The PDK used here is ASAP7 with modified .lib files: the timing, capacitance and power values were changed, while the .lef, .gds and wire RC files are unchanged. All results below are for the modified .lib, and differ from what the original PDK gives.

## src/rtl/dcache_coherence_agent.sv

```systemverilog
// dcache_coherence_agent: per-core MSI agent issuing fills, writebacks and upgrades and answering bus snoops.
module dcache_coherence_agent (
  input  logic        CLK,
  input  logic        nRST,
  input  logic        req_valid,
  input  logic [1:0]  req_type,
  input  logic [31:0] req_addr,
  input  logic [31:0] wb_data0,
  input  logic [31:0] wb_data1,
  output logic        req_done,
  output logic [31:0] fill_data0,
  output logic [31:0] fill_data1,
  output logic        dREN,
  output logic        dWEN,
  output logic        ccwrite,
  output logic        cctrans,
  output logic [31:0] daddr,
  output logic [31:0] dstore,
  input  logic        dwait,
  input  logic        ccwait,
  input  logic        ccinv,
  input  logic [31:0] dload,
  input  logic [31:0] ccsnoopaddr,
  output logic [31:0] snp_addr,
  input  logic        snp_hit,
  input  logic [1:0]  snp_state,
  input  logic [31:0] snp_data0,
  input  logic [31:0] snp_data1,
  output logic        snp_set,
  output logic [1:0]  snp_newstate
);
  localparam logic [3:0] IDLE = 4'd0, FILL0 = 4'd1, FILL1 = 4'd2, WB0 = 4'd3, WB1 = 4'd4,
                         UPG = 4'd5, DONE = 4'd6, SNP_CHK = 4'd7, SNP_WB0 = 4'd8, SNP_WB1 = 4'd9;
  logic [3:0]  state, nstate;
  logic [31:0] blk, snp_blk, sd0, sd1;
  logic [1:0]  kind;
  logic        pend, set_q, snp_m, accept, yield;
  function automatic logic [3:0] first(input logic [1:0] k);
    return k == 2'd0 ? FILL0 : k == 2'd1 ? WB0 : UPG;
  endfunction
  assign snp_addr     = ccsnoopaddr & ~32'd7;
  assign snp_m        = snp_hit && snp_state == 2'd2;
  assign snp_newstate = 2'd0;
  assign accept       = state == IDLE && !ccwait && !pend && req_valid && req_type != 2'd3;
  assign yield        = (state == FILL0 || state == WB0 || state == UPG) && dwait && ccwait;
  assign req_done     = state == DONE;
  assign dREN         = state == FILL0 || state == FILL1;
  assign dWEN         = state == WB0 || state == WB1;
  assign ccwrite      = state == UPG;
  assign cctrans      = state == SNP_WB0 || state == SNP_WB1 || (state == SNP_CHK && snp_m);
  assign daddr  = (state == FILL0 || state == WB0 || state == UPG) ? blk :
                  (state == FILL1 || state == WB1) ? blk | 32'd4 :
                  state == SNP_CHK ? snp_addr :
                  state == SNP_WB0 ? snp_blk :
                  state == SNP_WB1 ? snp_blk | 32'd4 : '0;
  assign dstore = state == WB0 ? wb_data0 : state == WB1 ? wb_data1 :
                  state == SNP_WB0 ? sd0 : state == SNP_WB1 ? sd1 : '0;
  // set_q spaces invalidations so the tag lookup is re-evaluated after each write
  assign snp_set = (state == SNP_WB1 && !dwait) ||
                   (state == SNP_CHK && !snp_m && ccinv && snp_hit && !set_q);
  always_comb begin
    nstate = state;
    case (state)
      IDLE:    nstate = ccwait ? SNP_CHK : pend ? first(kind) : accept ? first(req_type) : IDLE;
      FILL0:   nstate = !dwait ? FILL1 : ccwait ? SNP_CHK : FILL0;
      FILL1:   nstate = !dwait ? DONE : FILL1;
      WB0:     nstate = !dwait ? WB1 : ccwait ? SNP_CHK : WB0;
      WB1:     nstate = !dwait ? DONE : WB1;
      UPG:     nstate = !dwait ? DONE : ccwait ? SNP_CHK : UPG;
      DONE:    nstate = IDLE;
      SNP_CHK: nstate = snp_m ? SNP_WB0 : (ccinv && snp_hit) ? SNP_CHK : !ccwait ? IDLE : SNP_CHK;
      SNP_WB0: nstate = !dwait ? SNP_WB1 : SNP_WB0;
      SNP_WB1: nstate = !dwait ? SNP_CHK : SNP_WB1;
      default: nstate = IDLE;
    endcase
  end
  always_ff @(posedge CLK or negedge nRST) begin
    if (!nRST) begin
      state      <= IDLE;
      blk        <= '0;
      kind       <= '0;
      pend       <= 1'b0;
      set_q      <= 1'b0;
      snp_blk    <= '0;
      sd0        <= '0;
      sd1        <= '0;
      fill_data0 <= '0;
      fill_data1 <= '0;
    end else begin
      state <= nstate;
      set_q <= snp_set;
      pend  <= yield ? 1'b1 : (state == IDLE && !ccwait) ? 1'b0 : pend;
      if (accept) begin
        blk  <= req_addr & ~32'd7;
        kind <= req_type;
      end
      if (state == FILL0 && !dwait) fill_data0 <= dload;
      if (state == FILL1 && !dwait) fill_data1 <= dload;
      if (state == SNP_CHK && snp_m) begin
        snp_blk <= snp_addr;
        sd0     <= snp_data0;
        sd1     <= snp_data1;
      end
    end
  end
endmodule

```

## config.mk

```make
export PLATFORM = asap7
export DESIGN_NAME = dcache_coherence_agent
export DESIGN_NICKNAME = d
export VERILOG_FILES = /design/src/rtl/dcache_coherence_agent.sv
export SDC_FILE = /design/constraint.sdc
export NUM_CORES = 1
export LEC_CHECK = 0
export BC_NLDM_LIB_FILES = /design/modified/asap7sc7p5t_AO_RVT_FF_nldm_211120.lib /design/modified/asap7sc7p5t_INVBUF_RVT_FF_nldm_220122.lib /design/modified/asap7sc7p5t_OA_RVT_FF_nldm_211120.lib /design/modified/asap7sc7p5t_SIMPLE_RVT_FF_nldm_211120.lib /design/modified/asap7sc7p5t_SEQ_RVT_FF_nldm_220123.lib
export BUFFER_PORTS_ARGS = -buffer_cell BUFx3_ASAP7_75t_R
export CAP_MARGIN = 0
export CORE_AREA = 1 1 21.5 21.7
export CORNER = BC
export CTS_CLUSTER_SIZE = 10
export DETAILED_ROUTE_END_ITERATION = 7
export DIE_AREA = 0 0 22.5 22.7
export GPL_TIMING_DRIVEN = 0
export HOLD_SLACK_MARGIN = 10.0
export SLEW_MARGIN = 20
export SYNTH_ARGS = -nofsm -noshare
export SYNTH_HDL_FRONTEND = slang
export SYNTH_SLANG_ARGS = --single-unit
```

## constraint.sdc

```tcl
# times in ps, capacitances in fF
create_clock -name CLK -period 336 [get_ports CLK]
set_input_delay 0 -clock CLK [delete_from_list [all_inputs] [get_ports CLK]]
set_output_delay 0 -clock CLK [all_outputs]
set_load 5 [all_outputs]
```

## asap7_excerpts/config.mk

```make
# Excerpt of asap7/config.mk
# A value set with ?= is a default, which the design's own settings replace.
export DONT_USE_CELLS          = *x1p*_ASAP7* *xp*_ASAP7*
export DONT_USE_CELLS          += SDF* ICG*
export IO_PLACER_H             ?= M4
export IO_PLACER_V             ?= M5
export MIN_ROUTING_LAYER       ?= M2
export MIN_CLK_ROUTING_LAYER   ?= M4
export MAX_ROUTING_LAYER       ?= M7
```

## asap7_excerpts/tech.lef

```lef
# Excerpt of asap7/lef/asap7_tech_1x_201209.lef
LAYER M2
  TYPE ROUTING ;
  DIRECTION HORIZONTAL ;
  WIDTH 0.018 ;
  PITCH 0.045 0.036 ;
END M2
LAYER M3
  TYPE ROUTING ;
  DIRECTION VERTICAL ;
  PITCH 0.036 ;
  WIDTH 0.018 ;
END M3
LAYER M4
  TYPE ROUTING ;
  DIRECTION HORIZONTAL ;
  PITCH 0.048 ;
  WIDTH 0.024 ;
END M4
LAYER M5
  TYPE ROUTING ;
  DIRECTION VERTICAL ;
  PITCH 0.048 ;
  WIDTH 0.024 ;
END M5
LAYER M6
  TYPE ROUTING ;
  DIRECTION HORIZONTAL ;
  PITCH 0.064 ;
  WIDTH 0.032 ;
END M6
LAYER M7
  TYPE ROUTING ;
  DIRECTION VERTICAL ;
  PITCH 0.064 ;
  WIDTH 0.032 ;
  TYPE ROUTING ;
  DIRECTION VERTICAL ;
END M7
# Excerpt of asap7/lef/asap7sc7p5t_28_R_1x_220121a.lef
SITE asap7sc7p5t
  CLASS CORE ;
  SIZE 0.054 BY 0.270 ;
END asap7sc7p5t
```

## asap7_excerpts/setRC.tcl

```tcl
# Excerpt of asap7/setRC.tcl
# Resistance in kohm and capacitance in fF, per um of wire. Final timing uses extracted values instead.
set_layer_rc -layer M2 -resistance 4.62311E-02 -capacitance 1.84542E-01
set_layer_rc -layer M3 -resistance 3.63251E-02 -capacitance 1.53955E-01
set_layer_rc -layer M4 -resistance 2.03083E-02 -capacitance 1.89434E-01
set_layer_rc -layer M5 -resistance 1.93005E-02 -capacitance 1.71593E-01
set_layer_rc -layer M6 -resistance 1.18619E-02 -capacitance 1.76146E-01
set_layer_rc -layer M7 -resistance 1.25311E-02 -capacitance 1.47030E-01
set_wire_rc -signal -resistance 3.23151E-02 -capacitance 1.73323E-01
set_wire_rc -clock -resistance 5.13971E-02 -capacitance 1.44549E-01
```

## asap7_excerpts/modified/cells.lib

```liberty
/* modified .lib: these are not the original PDK's values */
/* Excerpt of the modified library that the flow read. It holds, for a selection of cell families,
   the type with the most instances after synthesis of the first run. It also covers part of the
   worst setup path after synthesis of the first run. Some of that path's arcs have their delay
   table, with only the index points near the path's slews and loads. Where several tables fit an
   arc's edges, the slowest sets its delay; tables that set no delay on this path are left out. The
   other tables are samples, cut to their first index points. All files have the units and
   conditions of the first. Other cells, attributes and tables are omitted. */
/* /design/modified/asap7sc7p5t_AO_RVT_FF_nldm_211120.lib (modified) */
library (asap7sc7p5t_AO_RVT_FF_nldm_211120) {
  delay_model : table_lookup;
  capacitive_load_unit (1,ff);
  leakage_power_unit : "1pW";
  time_unit : "1ps";
  voltage_unit : "1V";
  input_threshold_pct_fall : 50;
  input_threshold_pct_rise : 50;
  nom_voltage : 0.77;
  output_threshold_pct_fall : 50;
  output_threshold_pct_rise : 50;
  slew_lower_threshold_pct_fall : 10;
  slew_lower_threshold_pct_rise : 10;
  slew_upper_threshold_pct_fall : 90;
  slew_upper_threshold_pct_rise : 90;
  lu_table_template (delay_template_7x7_x1) {
    variable_1 : input_net_transition;
    variable_2 : total_output_net_capacitance;
  }
  power_lut_template (power_template_7x7_x1) {
    variable_1 : input_transition_time;
    variable_2 : total_output_net_capacitance;
  }
  cell (AO21x1_ASAP7_75t_R) {
    area : 0.08748;
    leakage_power () {
      value : 37.7269;
    }
    pin (Y) {
      direction : output;
      function : "(A1 * A2) + (B)";
      internal_power () {
        related_pin : "B";
        when : "(!A1 * !A2)";
        rise_power (power_template_7x7_x1) {
          index_1 ("5, 10, 20");
          index_2 ("0.72, 1.44, 2.88");
          values ( \
            "0.10837, 0.113468, 0.117889", \
            "0.103166, 0.107361, 0.111938", \
            "0.10012, 0.103922, 0.108755" \
          );
        }
      }
    }
    pin (A1) {
      direction : input;
      capacitance : 0.632408;
    }
    pin (A2) {
      direction : input;
      capacitance : 0.646856;
    }
    pin (B) {
      direction : input;
      capacitance : 0.647152;
    }
  }
  cell (AO32x1_ASAP7_75t_R) {
    area : 0.11664;
    pin (Y) {
      direction : output;
      function : "(A1 * A2 * A3) + (B1 * B2)";
      timing () {
        related_pin : "A1";
        timing_sense : positive_unate;
        timing_type : combinational;
        when : "(A2 * A3 * B1 * !B2)";
        cell_rise (delay_template_7x7_x1) {
          index_1 ("10, 20, 40");
          index_2 ("2.88, 5.76");
          values ( \
            "50.5214, 66.7978", \
            "55.9496, 72.2526", \
            "63.7609, 80.3275" \
          );
        }
      }
    }
    pin (A1) {
      direction : input;
      capacitance : 0.567052;
    }
    pin (A2) {
      direction : input;
      capacitance : 0.479132;
    }
    pin (A3) {
      direction : input;
      capacitance : 0.527797;
    }
    pin (B1) {
      direction : input;
      capacitance : 0.495627;
    }
    pin (B2) {
      direction : input;
      capacitance : 0.451951;
    }
  }
}
/* /design/modified/asap7sc7p5t_INVBUF_RVT_FF_nldm_220122.lib (modified) */
library (asap7sc7p5t_INVBUF_RVT_FF_nldm_211120) {
  lu_table_template (delay_template_7x7_x1) {
    variable_1 : input_net_transition;
    variable_2 : total_output_net_capacitance;
  }
  cell (BUFx2_ASAP7_75t_R) {
    area : 0.0729;
    leakage_power () {
      value : 53.0569;
    }
    pin (Y) {
      direction : output;
      function : "A";
      timing () {
        related_pin : "A";
        timing_sense : positive_unate;
        timing_type : combinational;
        cell_rise (delay_template_7x7_x1) {
          index_1 ("10, 20, 40");
          index_2 ("2.88, 5.76");
          values ( \
            "32.5297, 40.5317", \
            "37.8304, 45.8121", \
            "45.2088, 53.2169" \
          );
        }
      }
    }
    pin (A) {
      direction : input;
      capacitance : 0.652057;
    }
  }
  cell (BUFx6f_ASAP7_75t_R) {
    area : 0.1458;
    pin (Y) {
      direction : output;
      function : "A";
      timing () {
        related_pin : "A";
        timing_sense : positive_unate;
        timing_type : combinational;
        cell_rise (delay_template_7x7_x1) {
          index_1 ("10, 20");
          index_2 ("5.76, 11.52");
          values ( \
            "28.1683, 33.8467", \
            "33.1502, 38.8532" \
          );
        }
      }
    }
    pin (A) {
      direction : input;
      capacitance : 1.50647;
    }
  }
  cell (INVx1_ASAP7_75t_R) {
    area : 0.04374;
    leakage_power () {
      value : 15.0035;
    }
    pin (Y) {
      direction : output;
      function : "!A";
    }
    pin (A) {
      direction : input;
      capacitance : 0.704227;
    }
  }
  cell (INVx2_ASAP7_75t_R) {
    area : 0.05832;
    pin (Y) {
      direction : output;
      function : "!A";
      timing () {
        related_pin : "A";
        timing_sense : negative_unate;
        timing_type : combinational;
        cell_rise (delay_template_7x7_x1) {
          index_1 ("40, 80, 160");
          index_2 ("1.44, 2.88, 5.76");
          values ( \
            "17.1257, 23.3237, 33.0098", \
            "22.9983, 31.4562, 44.3556", \
            "31.7368, 42.7432, 60.1946" \
          );
        }
      }
    }
    pin (A) {
      direction : input;
      capacitance : 1.36006;
    }
  }
}
/* /design/modified/asap7sc7p5t_OA_RVT_FF_nldm_211120.lib (modified) */
library (asap7sc7p5t_OA_RVT_FF_nldm_211120) {
  lu_table_template (delay_template_7x7_x1) {
    variable_1 : input_net_transition;
    variable_2 : total_output_net_capacitance;
  }
  cell (OA21x2_ASAP7_75t_R) {
    area : 0.10206;
    leakage_power () {
      value : 66.3001;
    }
    pin (Y) {
      direction : output;
      function : "(A1 * B) + (A2 * B)";
      timing () {
        related_pin : "A1";
        timing_sense : positive_unate;
        timing_type : combinational;
        cell_rise (delay_template_7x7_x1) {
          index_1 ("5, 10");
          index_2 ("1.44, 2.88");
          values ( \
            "18.7783, 21.8166", \
            "20.533, 23.572" \
          );
        }
      }
    }
    pin (A1) {
      direction : input;
      capacitance : 0.531787;
    }
    pin (A2) {
      direction : input;
      capacitance : 0.557701;
    }
    pin (B) {
      direction : input;
      capacitance : 0.547236;
    }
  }
}
/* /design/modified/asap7sc7p5t_SIMPLE_RVT_FF_nldm_211120.lib (modified) */
library (asap7sc7p5t_SIMPLE_RVT_FF_nldm_250407) {
  lu_table_template (delay_template_7x7) {
    variable_1 : input_net_transition;
    variable_2 : total_output_net_capacitance;
  }
  power_lut_template (power_template_7x7) {
    variable_1 : input_transition_time;
    variable_2 : total_output_net_capacitance;
  }
  cell (AND3x1_ASAP7_75t_R) {
    area : 0.08748;
    cell_leakage_power : 30.9515;
    leakage_power () {
      value : 30.9515;
    }
    pin (Y) {
      direction : output;
      function : "(A * B * C)";
      timing () {
        related_pin : "B";
        timing_sense : positive_unate;
        timing_type : combinational;
        cell_rise (delay_template_7x7) {
          index_1 ("10, 20, 40");
          index_2 ("0.72, 1.44, 2.88, 5.76");
          values ( \
            "19.1361, 21.9408, 26.7504, 35.3927", \
            "21.1456, 23.966, 28.7852, 37.4242", \
            "24.0619, 26.9583, 31.8878, 40.7132" \
          );
        }
      }
    }
    pin (A) {
      direction : input;
      capacitance : 0.529191;
    }
    pin (B) {
      direction : input;
      capacitance : 0.496082;
    }
    pin (C) {
      direction : input;
      capacitance : 0.522788;
    }
  }
  cell (NAND2x1_ASAP7_75t_R) {
    area : 0.08748;
    cell_leakage_power : 65.7205;
    leakage_power () {
      value : 65.7205;
    }
    pin (Y) {
      direction : output;
      function : "(!A) + (!B)";
      timing () {
        related_pin : "A";
        timing_sense : negative_unate;
        timing_type : combinational;
        cell_rise (delay_template_7x7) {
          index_1 ("5, 10, 20");
          index_2 ("0.72, 1.44, 2.88");
          values ( \
            "8.84063, 11.1232, 15.5602", \
            "10.7091, 13.0053, 17.4726", \
            "14.0155, 16.7476, 21.391" \
          );
        }
      }
    }
    pin (A) {
      direction : input;
      capacitance : 1.01424;
    }
    pin (B) {
      direction : input;
      capacitance : 1.01572;
    }
  }
  cell (NOR2x1_ASAP7_75t_R) {
    area : 0.08748;
    cell_leakage_power : 38.0745;
    leakage_power () {
      value : 38.0745;
    }
    pin (Y) {
      direction : output;
      function : "(!A * !B)";
      timing () {
        related_pin : "A";
        timing_sense : negative_unate;
        timing_type : combinational;
        cell_rise (delay_template_7x7) {
          index_1 ("5, 10");
          index_2 ("0.72, 1.44");
          values ( \
            "10.228, 13.0756", \
            "12.0652, 15.0037" \
          );
        }
      }
      internal_power () {
        related_pin : "B";
        rise_power (power_template_7x7) {
          index_1 ("5, 10");
          index_2 ("0.72, 1.44, 2.88");
          values ( \
            "0.815888, 0.834743, 0.849908", \
            "0.794924, 0.810561, 0.831167" \
          );
        }
      }
    }
    pin (A) {
      direction : input;
      capacitance : 0.969602;
    }
    pin (B) {
      direction : input;
      capacitance : 0.982729;
    }
  }
  cell (OR2x2_ASAP7_75t_R) {
    area : 0.08748;
    cell_leakage_power : 105.731;
    leakage_power () {
      value : 105.731;
    }
    pin (Y) {
      direction : output;
      function : "(A) + (B)";
      timing () {
        related_pin : "A";
        timing_sense : positive_unate;
        timing_type : combinational;
        cell_rise (delay_template_7x7) {
          index_1 ("5, 10");
          index_2 ("1.44, 2.88, 5.76");
          values ( \
            "29.2816, 34.1099, 42.6218", \
            "32.481, 37.2969, 45.8245" \
          );
        }
      }
    }
    pin (A) {
      direction : input;
      capacitance : 0.510966;
    }
    pin (B) {
      direction : input;
      capacitance : 0.509117;
    }
  }
  cell (TIEHIx1_ASAP7_75t_R) {
    area : 0.04374;
    cell_leakage_power : 0.761064;
    leakage_power () {
      value : 0.761064;
    }
    pin (H) {
      direction : output;
      function : "1";
    }
  }
  cell (XOR2x2_ASAP7_75t_R) {
    area : 0.16038;
    cell_leakage_power : 151.411;
    leakage_power () {
      value : 151.411;
    }
    pin (Y) {
      direction : output;
      function : "(A * !B) + (!A * B)";
      timing () {
        related_pin : "A";
        timing_sense : non_unate;
        timing_type : combinational;
        cell_rise (delay_template_7x7) {
          index_1 ("5, 10");
          index_2 ("1.44, 2.88, 5.76");
          values ( \
            "37.7881, 42.0173, 49.2166", \
            "40.1885, 44.4244, 51.6222" \
          );
        }
      }
    }
    pin (A) {
      direction : input;
      capacitance : 0.796661;
    }
    pin (B) {
      direction : input;
      capacitance : 0.865392;
    }
  }
}
/* /design/modified/asap7sc7p5t_SEQ_RVT_FF_nldm_220123.lib (modified) */
library (asap7sc7p5t_SEQ_RVT_FF_nldm_220123) {
  lu_table_template (delay_template_7x7) {
    variable_1 : input_net_transition;
    variable_2 : total_output_net_capacitance;
  }
  power_lut_template (passive_power_template_7x1) {
    variable_1 : input_transition_time;
  }
  cell (DFFASRHQNx1_ASAP7_75t_R) {
    area : 0.37908;
    leakage_power () {
      value : 120.123;
    }
    pin (QN) {
      direction : output;
      function : "IQN";
      timing () {
        related_pin : "CLK";
        timing_sense : non_unate;
        timing_type : rising_edge;
        cell_fall (delay_template_7x7) {
          index_1 ("5, 10, 20");
          index_2 ("2.88, 5.76, 11.52");
          values ( \
            "61.7187, 74.4347, 94.9419", \
            "63.7487, 76.4609, 96.9673", \
            "67.4508, 80.1636, 100.667" \
          );
        }
      }
    }
    pin (CLK) {
      direction : input;
      capacitance : 0.548436;
      internal_power () {
        when : "(!D * !RESETN * !SETN * !QN)";
        rise_power (passive_power_template_7x1) {
          index_1 ("5, 10");
          values ( \
            "0.324465, 0.31977" \
          );
        }
      }
    }
    pin (D) {
      direction : input;
      capacitance : 0.679538;
    }
    pin (RESETN) {
      direction : input;
      capacitance : 0.875171;
    }
    pin (SETN) {
      direction : input;
      capacitance : 1.26926;
    }
    ff (IQN,IQNN) {
      clear : "!SETN";
      clocked_on : "CLK";
      next_state : "!D";
      preset : "!RESETN";
    }
  }
}
```

Results with the modified .lib:
The excerpt's cells in the synthesized netlist of the first run:

Cells by type
* DFFASRHQNx1: count 194, area of all instances 73.542 um^2
* AO21x1: count 191, area of all instances 16.709 um^2
* INVx1: count 169, area of all instances 7.392 um^2
* NOR2x1: count 125, area of all instances 10.935 um^2
* AND3x1: count 104, area of all instances 9.098 um^2
* BUFx2: count 86, area of all instances 6.269 um^2
* BUFx6f: count 8, area of all instances 1.166 um^2
* OA21x2: count 7, area of all instances 0.714 um^2
* NAND2x1: count 6, area of all instances 0.525 um^2
* OR2x2: count 4, area of all instances 0.350 um^2
* AO32x1: count 3, area of all instances 0.350 um^2
* XOR2x2: count 2, area of all instances 0.321 um^2
* INVx2: count 2, area of all instances 0.117 um^2
* TIEHIx1: count 1, area of all instances 0.044 um^2
* types not in the excerpt (15): count 137, area of all instances 17.992 um^2
* total: count 1039, area of all instances 145.523 um^2

Worst setup path after synthesis of the first run, arc by arc:

Ideal clock, no wire load.

* path type: flip-flop to flip-flop
* launch clock arrival: 0.0 ps

Arc by arc
* DFFASRHQNx1: pins CLK to QN, transitions rise to fall, slew at the input 0.0 ps, fanout 10, load capacitance 6.22 fF, cell delay 74.0 ps, arrival at the output 74.0 ps
* INVx2: pins A to Y, transitions fall to rise, slew at the input 56.2 ps, fanout 3, load capacitance 1.60 fF, cell delay 20.3 ps, arrival at the output 94.3 ps
* AND3x1: pins B to Y, transitions rise to rise, slew at the input 24.8 ps, fanout 1, load capacitance 1.51 fF, cell delay 24.9 ps, arrival at the output 119.2 ps
* BUFx6f: pins A to Y, transitions rise to rise, slew at the input 15.4 ps, fanout 10, load capacitance 7.01 fF, cell delay 32.1 ps, arrival at the output 151.3 ps
* BUFx3: pins A to Y, transitions rise to rise, slew at the input 20.6 ps, fanout 10, load capacitance 5.68 fF, cell delay 39.8 ps, arrival at the output 191.1 ps
* BUFx2: pins A to Y, transitions rise to rise, slew at the input 28.7 ps, fanout 10, load capacitance 5.44 fF, cell delay 48.2 ps, arrival at the output 239.3 ps
* AO32x1: pins A1 to Y, transitions rise to rise, slew at the input 38.0 ps, fanout 2, load capacitance 5.68 fF, cell delay 79.1 ps, arrival at the output 318.4 ps

* data arrival time: 318.4 ps
* data required time: 309.2 ps
* slack: -9.2 ps

Results with the modified .lib:
==> results of run 1 <==
==> what timing repair did <==
action                                  4_1_cts  5_1_grt
endpoints found under the hold margin       388      130
pin swaps                                    78       18
hold buffers                                374      455
endpoints found under the setup margin      162      257
setup buffers                                22       18
resized for setup                           247      126
gates cloned                                 26       17
==> metal layers <==
layer	wire [microns]	GRT usage	up-vias
M5	346	0.0465	2
M7	3	0	-
M2	1920	0.264	8984
M4	802	0.0424	307
M6	0	0	2
M3	2860	0.224	1597
M1	-	-	6283
==> worst max-delay path: stages (launching register included) <==
cell and delay [ps]:
DFFASRHQNx1 70, BUFx3 40, BUFx6f 33, AND4x2 33
BUFx6f 45, AO22x2 45, AO221x1 54, BUFx3 45
==> report_power, final <==
group,internal (W),switching (W)
clock network,0.000285,0.000384
logic,0.00160,0.00174
registers,0.00137,0.000239
==> layout make-up <==
cell class	instances	area, sq um	share of cell area
repair buffers	1299	108	0.386
flip-flops and latches	194	73.5	0.263
multi-input cells	560	56.4	0.202
plain buffers	112	16.1	0.0574
tie cells	201	8.79	0.0314
inverters	171	7.58	0.0271
well taps	152	4.43	0.0158
clock buffers	19	3.62	0.0129
clock inverters	13	1.49	0.00531
==> through the flow <==
| step | instance area (sq um) | std cells | power [W] |
|---|---|---|---|
| floorplan | 154 | 1238 | 0.00352 |
| global placement | 193 | 1779 | 0.00429 |
| detailed placement | 194 | 1782 | 0.00429 |
| CTS | 239 | 2234 | 0.00531 |
| global route | 280 | 2721 | 0.00578 |
| finish | 280 | 2721 | 0.00562 |
==> flip-flops by register name, summed over array words and instances, names as in the netlist <==
register,flops
fill_data0,32
fill_data1,32
sd0,32
sd1,32
blk,29
snp_blk,29
state,4
kind,2
pend,1
set_q,1
==> final timing paths <==
| path | startpoint | cells past startpoint | slack (ps) | endpoint |
|---|---|---|---|---|
| min in group asynchronous | nRST | 6 | 40 | sd0[4]$_DFFE_PN0P_ |
| setup / recovery | state[2]$_DFF_PN0_ | 7 | -177 | dstore[19] |
| hold reg to reg | blk[3]$_DFFE_PN0P_ | 2 | 74 | blk[3]$_DFFE_PN0P_ |
| max in group asynchronous | nRST | 8 | 46 | snp_blk[22]$_DFFE_PN0P_ |
| hold / removal | snp_hit | 5 | -17 | set_q$_DFF_PN0_ |
| setup reg to reg | state[1]$_DFF_PN0_ | 10 | -91 | sd1[7]$_DFFE_PN0P_ |
==> synthesized netlist by cell type, drive strengths merged, types with 2 or more instances <==
library cell    n  area [sq um]
NOR2          125          10.9
OR4             2         0.204
AO22           32          4.20
OA21            7         0.714
INV           171          7.51
AO32            3         0.350
AND2            2         0.175
AO21          191          16.7
BUF           115          9.59
OR2             4         0.350
DFFASRHQN     194          73.5
XOR2            2         0.321
NAND2           6         0.525
OA211           3         0.350
AO221          63          9.33
AND5            4         0.467
AND3          104          9.10
OA22            2         0.292
AND4            5         0.510
==> kinds of logic after synthesis <==
family,share of synthesized area
other cells,0.000601
buf+inv,0.118
xor+xnor,0.00220
flops,0.505
simple gates,0.155
compound gates,0.220
==> impl_metrics.yaml, run 1 <==
synth:
  async_reset_ff_frac: 1.00
  synth.distinct_cells: 29
  syn_inst: 1039
  seq_area_frac_synth: 0.505
  syn_avg_cell_area_sq_um: 0.140
  syn_area_sq_um: 146
  ys_warn_count: 1
  yosys_register_bits: 194
  ys.flop_type: "DFFASRHQNx1"
timing:
  max_slew_margin: 0.259
  period_minus_slack_ps: 513
  fin_tns_setup_ps: -18416
  fmax_mhz: 1950
  setup_violations: 217
  skew_ps: 7.45
  period_share: 1.53
  setup_ws_ps: -177
  drv_slew: 0
  holdWs_ps: -16.7
  worstMarginPinSlew_ps: 237
  rsz0062_at_grt: "yes"
  finalHoldViolCount: 6
drt:
  routed_via_density: 6.31
  drc: 0
  first_pass_iters: 4
  finalWirelength_microns: 5930
  avgRoutedWirePerCell_microns: 2.18
  drtIter0Drc: 385
  ant_nets: 0
  dr_total_vias: 17175
floorplan:
  core_sq_um: 420
  start_util: 0.347
  die_w_microns: 22.5
  dieArea_sq_um: 511
  num_rows: 76
  die_h_microns: 22.7
  ioPinCount: 403
finish:
  syn2layout_area_growth_pct: 92.4
  layout-drive-gt1-share: 0.589
  fillers: 1905
  layout_commonest_cell: "BUFx2"
  post-route-util: 0.667
  final_cell_mix: "BUFx2, BUFx3, DFFASRHQNx1, TIEHIx1, AO21x1"
  n_antenna_cell: 0
  num-nets-final: 2791
cts:
  cts_buffers: 17
  htreeDepth: 4
  tritoncts: "built"
  insertion_delay_ps: 143
  clock-root-buffer: "BUFx4"
  cts_sinks: 194
  path_clk_slew_ps: 31
  clock_path_buffers: 2
grt:
  overflow: 0
  grt_max_degree: 65
  grt_pass1_vias: 13523
  grt_pass1_wl_microns: 7450
  track_usage: 0.117
placed_design:
  dp_worst_setup_slack_ps: -53.2
  port_buffers: 389
  hpwl_microns: 3420
  globalplace.congestion: 0.582
critical_path:
  worstPathMaxFanout: 8
  critPathCaptureType: "output port"
  setup.worst_path.class: "flip-flop to output port"
  cp-start-kind: "flip-flop"
  critPathArrivalTime_ps: 513
  required_ps: 336
power:
  power.leakage_nw: 101
  power.density_nw_per_um2: 20100
  vdd_drop_max_mv: 7.79
run_status:
  status: "finished with violations"
  violations: "hold timing, setup timing"
run:
  cap_violations: 0
hold_path:
  hold_class: "input port to flip-flop"
(Power assumes the default switching activity.)
==> inputs of run 2 (changes only) <==
Settings changed: CELL_PAD_IN_SITES_DETAIL_PLACEMENT set to 0, CELL_PAD_IN_SITES_GLOBAL_PLACEMENT set to 1, PLACE_DENSITY_LB_ADDON set to 0.1.
Results with the modified .lib:
==> impl_metrics.yaml, run 2 (synthesis gave the netlist of run 1 again) <==
run_status:
  status: "finished with violations"
  violations: "hold timing, setup timing"
cts:
  tritoncts: "built"
  htreeDepth: 4
  cts_buffers: 17
  cts_sinks: 194
  clock-root-buffer: "BUFx4"
  path_clk_slew_ps: 29
  insertion_delay_ps: 142
  clock_path_buffers: 2
finish:
  layout-drive-gt1-share: 0.568
  n_antenna_cell: 0
  final_cell_mix: "BUFx2, BUFx3, DFFASRHQNx1, TIEHIx1, AO21x1"
  syn2layout_area_growth_pct: 84.6
  fillers: 2197
  layout_commonest_cell: "BUFx2"
  layoutNonFillerInstCount: 2662
  num-nets-final: 2734
drt:
  first_pass_iters: 4
  avgRoutedWirePerCell_microns: 2.04
  routed_via_density: 6.14
  dr_total_vias: 16338
  ant_nets: 0
  drtIter0Drc: 410
  finalWirelength_microns: 5430
  drc: 0
floorplan:
  core_sq_um: 420
  die_w_microns: 22.5
  ioPinCount: 403
  num_rows: 76
  start_util: 0.347
  die_h_microns: 22.7
  dieArea_sq_um: 511
grt:
  track_usage: 0.115
  grt_pass1_wl_microns: 7290
  overflow: 0
  grt_pass1_vias: 13416
  grt_max_degree: 61
critical_path:
  worstPathMaxFanout: 10
  r2r_slack_ps: -68
  setup.worst_path.class: "flip-flop to output port"
  critPathCaptureType: "output port"
  critPathArrivalTime_ps: 506
  required_ps: 336
  cp-start-kind: "flip-flop"
timing:
  skew_ps: 6.79
  fmax_mhz: 1980
  finalHoldViolCount: 4
  period_minus_slack_ps: 506
  holdWs_ps: -33.4
  period_share: 1.50
  max_slew_margin: 0.347
  worstMarginPinSlew_ps: 209
  drv_slew: 0
  setup_violations: 167
  setup_ws_ps: -170
  rsz0062_at_grt: "yes"
power:
  power.density_nw_per_um2: 19900
  power.leakage_nw: 92.4
  vdd_drop_max_mv: 8.24
placed_design:
  port_buffers: 389
  hpwl_microns: 3450
  dpl.cell_count: 1782
  dp_worst_setup_slack_ps: -53.0
  globalplace.congestion: 0.560
hold_path:
  hold_class: "input port to flip-flop"
run:
  cap_violations: 0
## run 2: cell types whose count changed in the layout (fill, tap and decap cells not counted), sizes merged
cell,delta
INV,-5
AND3,-1
BUF,-50
CKINVDC,-1
AND4,-2
## run 2: stage by stage
step           setup TNS [ps]  utilization  instance area, sq um  power [W]
2_1_floorplan               0            -                   154    0.00352
3_3_place_gp            -5492        0.459                   193    0.00429
3_5_place_dp            -2926        0.461                   194    0.00429
4_1_cts                -12725        0.559                   235    0.00522
5_1_grt                -17727        0.640                   269    0.00553
6_report               -15270        0.640                   269    0.00535
## run 2: worst max-delay path, cell delays in order (launching register included)
cell and delay, ps:
DFFASRHQNx1 69, BUFx6f 42, AND3x1 16, OR3x2 59
BUFx6f 44, BUFx12f 38, NOR2x1 14, AO221x2 40
BUFx6f 34
## run 2: power breakdown
part           switching [W]  leakage (nW)  internal [W]
sequential          0.000227          13.8       0.00137
combinational        0.00164          75.8       0.00144
clock               0.000349          2.77      0.000326
## run 2: path summary, 6_finish.rpt
path                                    start                          to  cells after the start
max                        state[1]$_DFF_PN0_                   daddr[30]                      8
min                               req_type[0]         kind[1]$_DFFE_PN0P_                      6
max reg2reg                state[3]$_DFF_PN0_     snp_blk[24]$_DFFE_PN0P_                      9
min reg2reg                blk[3]$_DFFE_PN0P_          blk[3]$_DFFE_PN0P_                      2
max in group asynchronous                nRST  fill_data1[12]$_DFFE_PN0P_                      8
min in group asynchronous                nRST         sd0[21]$_DFFE_PN0P_                      6
## run 2: area by class of cell
| cell class | count | area [sq um] | area share |
|---|---|---|---|
| buffer | 114 | 13.1 | 0.0487 |
| clock buffer | 23 | 4.49 | 0.0167 |
| clock inverter | 7 | 0.569 | 0.00212 |
| inverter | 171 | 7.51 | 0.0279 |
| multi-input combinational | 557 | 54.9 | 0.204 |
| sequential | 194 | 73.5 | 0.274 |
| tap | 152 | 4.43 | 0.0165 |
| tie | 201 | 8.79 | 0.0327 |
| timing repair buffer | 1243 | 101 | 0.377 |
## run 2: metal layers
layer  wire length (microns)  up-vias  global-route usage
M3                      2600     1182               0.223
M4                       635      276              0.0437
M2                      1910     8721               0.254
M6                         0        0                   0
M5                       283        0              0.0451
M1                         -     6159                   -
M7                         0        -                   0
## run 2: what timing repair did
| item | CTS | global route |
|---|---|---|
| gates resized for setup | 158 | 31 |
| hold endpoints to repair | 388 | 135 |
| hold buffers | 370 | 445 |
| gates cloned | 12 | 2 |
| endpoints found under the setup margin | 173 | 245 |
| pin swaps | 17 | 12 |
| setup buffers | 17 | 5 |
==> inputs of run 3 (changes only) <==
Clock period 336 ps to 630 ps, I/O delays scaled along.
Results with the modified .lib:
==> impl_metrics.yaml, run 3 (synthesis gave the netlist of run 1 again) <==
timing:
  rsz0062_at_grt: "no"
  drv_slew: 0
  fin_tns_setup_ps: 0
  max_slew_margin: 0.533
  finalHoldViolCount: 0
  worstMarginPinSlew_ps: 149
  skew_ps: 7.04
  setup_violations: 0
  period_share: 0.864
  period_minus_slack_ps: 544
  fmax_mhz: 1840
floorplan:
  ioPinCount: 403
  start_util: 0.347
  num_rows: 76
  die_h_microns: 22.7
  die_w_microns: 22.5
  dieArea_sq_um: 511
  core_sq_um: 420
power:
  pwr-share-comb: 0.583
  power.leakage_nw: 82.5
  clockPowerShare: 0.122
  intPower_w: 0.00169
  power_w: 0.00289
  power.density_nw_per_um2: 11200
  vdd_drop_max_mv: 4.51
  switchingPower_w: 0.00120
  switching_share: 0.416
  power_frac_seq: 0.295
critical_path:
  critPathArrivalTime_ps: 544
  setup.worst_path.class: "flip-flop to output port"
  cp-start-kind: "flip-flop"
  worstPathMaxFanout: 10
  r2r_slack_ps: 208
  required_ps: 630
  critPathCaptureType: "output port"
cts:
  clock_path_buffers: 2
  path_clk_slew_ps: 30
  htreeDepth: 4
  cts_sinks: 194
  cts_buffers: 17
  insertion_delay_ps: 142
  tritoncts: "built"
  cts_setup_buffers: 0
  clock-root-buffer: "BUFx4"
grt:
  m2_usage: 0.241
  use_m3: 0.207
  grt_pass1_wl_microns: 7030
  overflow: 0
  grt_pass1_vias: 13036
  top_usage_layer: "M2"
  grt_max_degree: 54
  grtUsagem4: 0.0450
  track_usage: 0.110
finish:
  layout_commonest_cell: "BUFx2"
  n_antenna_cell: 0
  final_cell_mix: "BUFx2, BUFx3, DFFASRHQNx1, TIEHIx1, AO21x1"
  num-nets-final: 2688
  fillers: 2377
  layout.area.seq_sq_um: 73.5
  layout-drive-gt1-share: 0.558
  multiInputGateArea_sq_um: 54.8
  syn2layout_area_growth_pct: 76.9
drt:
  first_pass_iters: 4
  avgRoutedWirePerCell_microns: 1.93
  m3_length_microns: 2390
  routed_via_density: 6.07
  dr_wl_m4_microns: 546
  ant_nets: 0
  finalWirelength_microns: 5050
  wl_m2_microns: 1810
  drtIter0Drc: 320
  dr_total_vias: 15879
  drc: 0
placed_design:
  port_buffers: 389
  hpwl_microns: 3440
  globalplace.congestion: 0.565
run_status:
  status: "completed"
run:
  cap_violations: 0
hold_path:
  hold_class: "input port to flip-flop"
run 3: path summary, 6_finish.rpt:
path / startpoint / endpoint / depth (start not counted)
max in group asynchronous: nRST / fill_data1[20]$_DFFE_PN0P_ / 9
max reg2reg: state[2]$_DFF_PN0_ / sd1[9]$_DFFE_PN0P_ / 9
min: snp_data1[21] / sd1[21]$_DFFE_PN0P_ / 7
max: state[2]$_DFF_PN0_ / daddr[26] / 7
min in group asynchronous: nRST / snp_blk[7]$_DFFE_PN0P_ / 7
min reg2reg: fill_data1[18]$_DFFE_PN0P_ / fill_data1[18]$_DFFE_PN0P_ / 2
run 3: layout make-up:
type | count | area share
clock buffer | 20 | 0.0153
inverter | 171 | 0.0292
sequential | 194 | 0.286
timing repair buffer | 1196 | 0.365
multi-input combinational | 557 | 0.213
tap | 152 | 0.0172
clock inverter | 12 | 0.00379
tie | 201 | 0.0342
buffer | 115 | 0.0373
run 3: power by group through the flow:
stage / Clock, W / Sequential, W / Combinational [W]
finish: 0.000352 / 0.000853 / 0.00168
global route: 0.000375 / 0.000864 / 0.00175
detailed placement: 0 / 0.000866 / 0.00142
CTS: 0.000359 / 0.000852 / 0.00155
global placement: 0 / 0.000871 / 0.00141
floorplan: 0 / 0.000853 / 0.00102
run 3: routing by layer:
layer	part of all wire	vias up
M7	0	-
M6	0	0
M5	0.059	2
M4	0.11	255
M3	0.47	1030
M2	0.36	8523
M1	-	6069
run 3: timing repair:
action                                  4_1_cts  5_1_grt
hold endpoints to repair                    388      132
hold buffers                                367      437
endpoints found under the setup margin        0        0
run 3: per-stage QoR:
step | area [sq um] | setup WS (ps) | cells | utilization | hold slack [ps]
5_1_grt | 257 | 59.9 | 2618 | 0.613 | -6.96
2_1_floorplan | 154 | 285 | 1238 | - | -22.3
3_5_place_dp | 194 | 239 | 1782 | 0.461 | 16.3
3_3_place_gp | 193 | 243 | 1779 | 0.459 | 26.0
4_1_cts | 226 | 79.1 | 2181 | 0.537 | -115
6_report | 257 | 85.8 | 2618 | 0.613 | 0.109
run 3: critical path, cell delays in order (launching register included):
cell and delay (ps):
DFFASRHQNx1 88, INVx2 23, AND3x1 26, BUFx6f 36, BUFx3 48, BUFx2 63, AO221x2 68, BUFx3 39
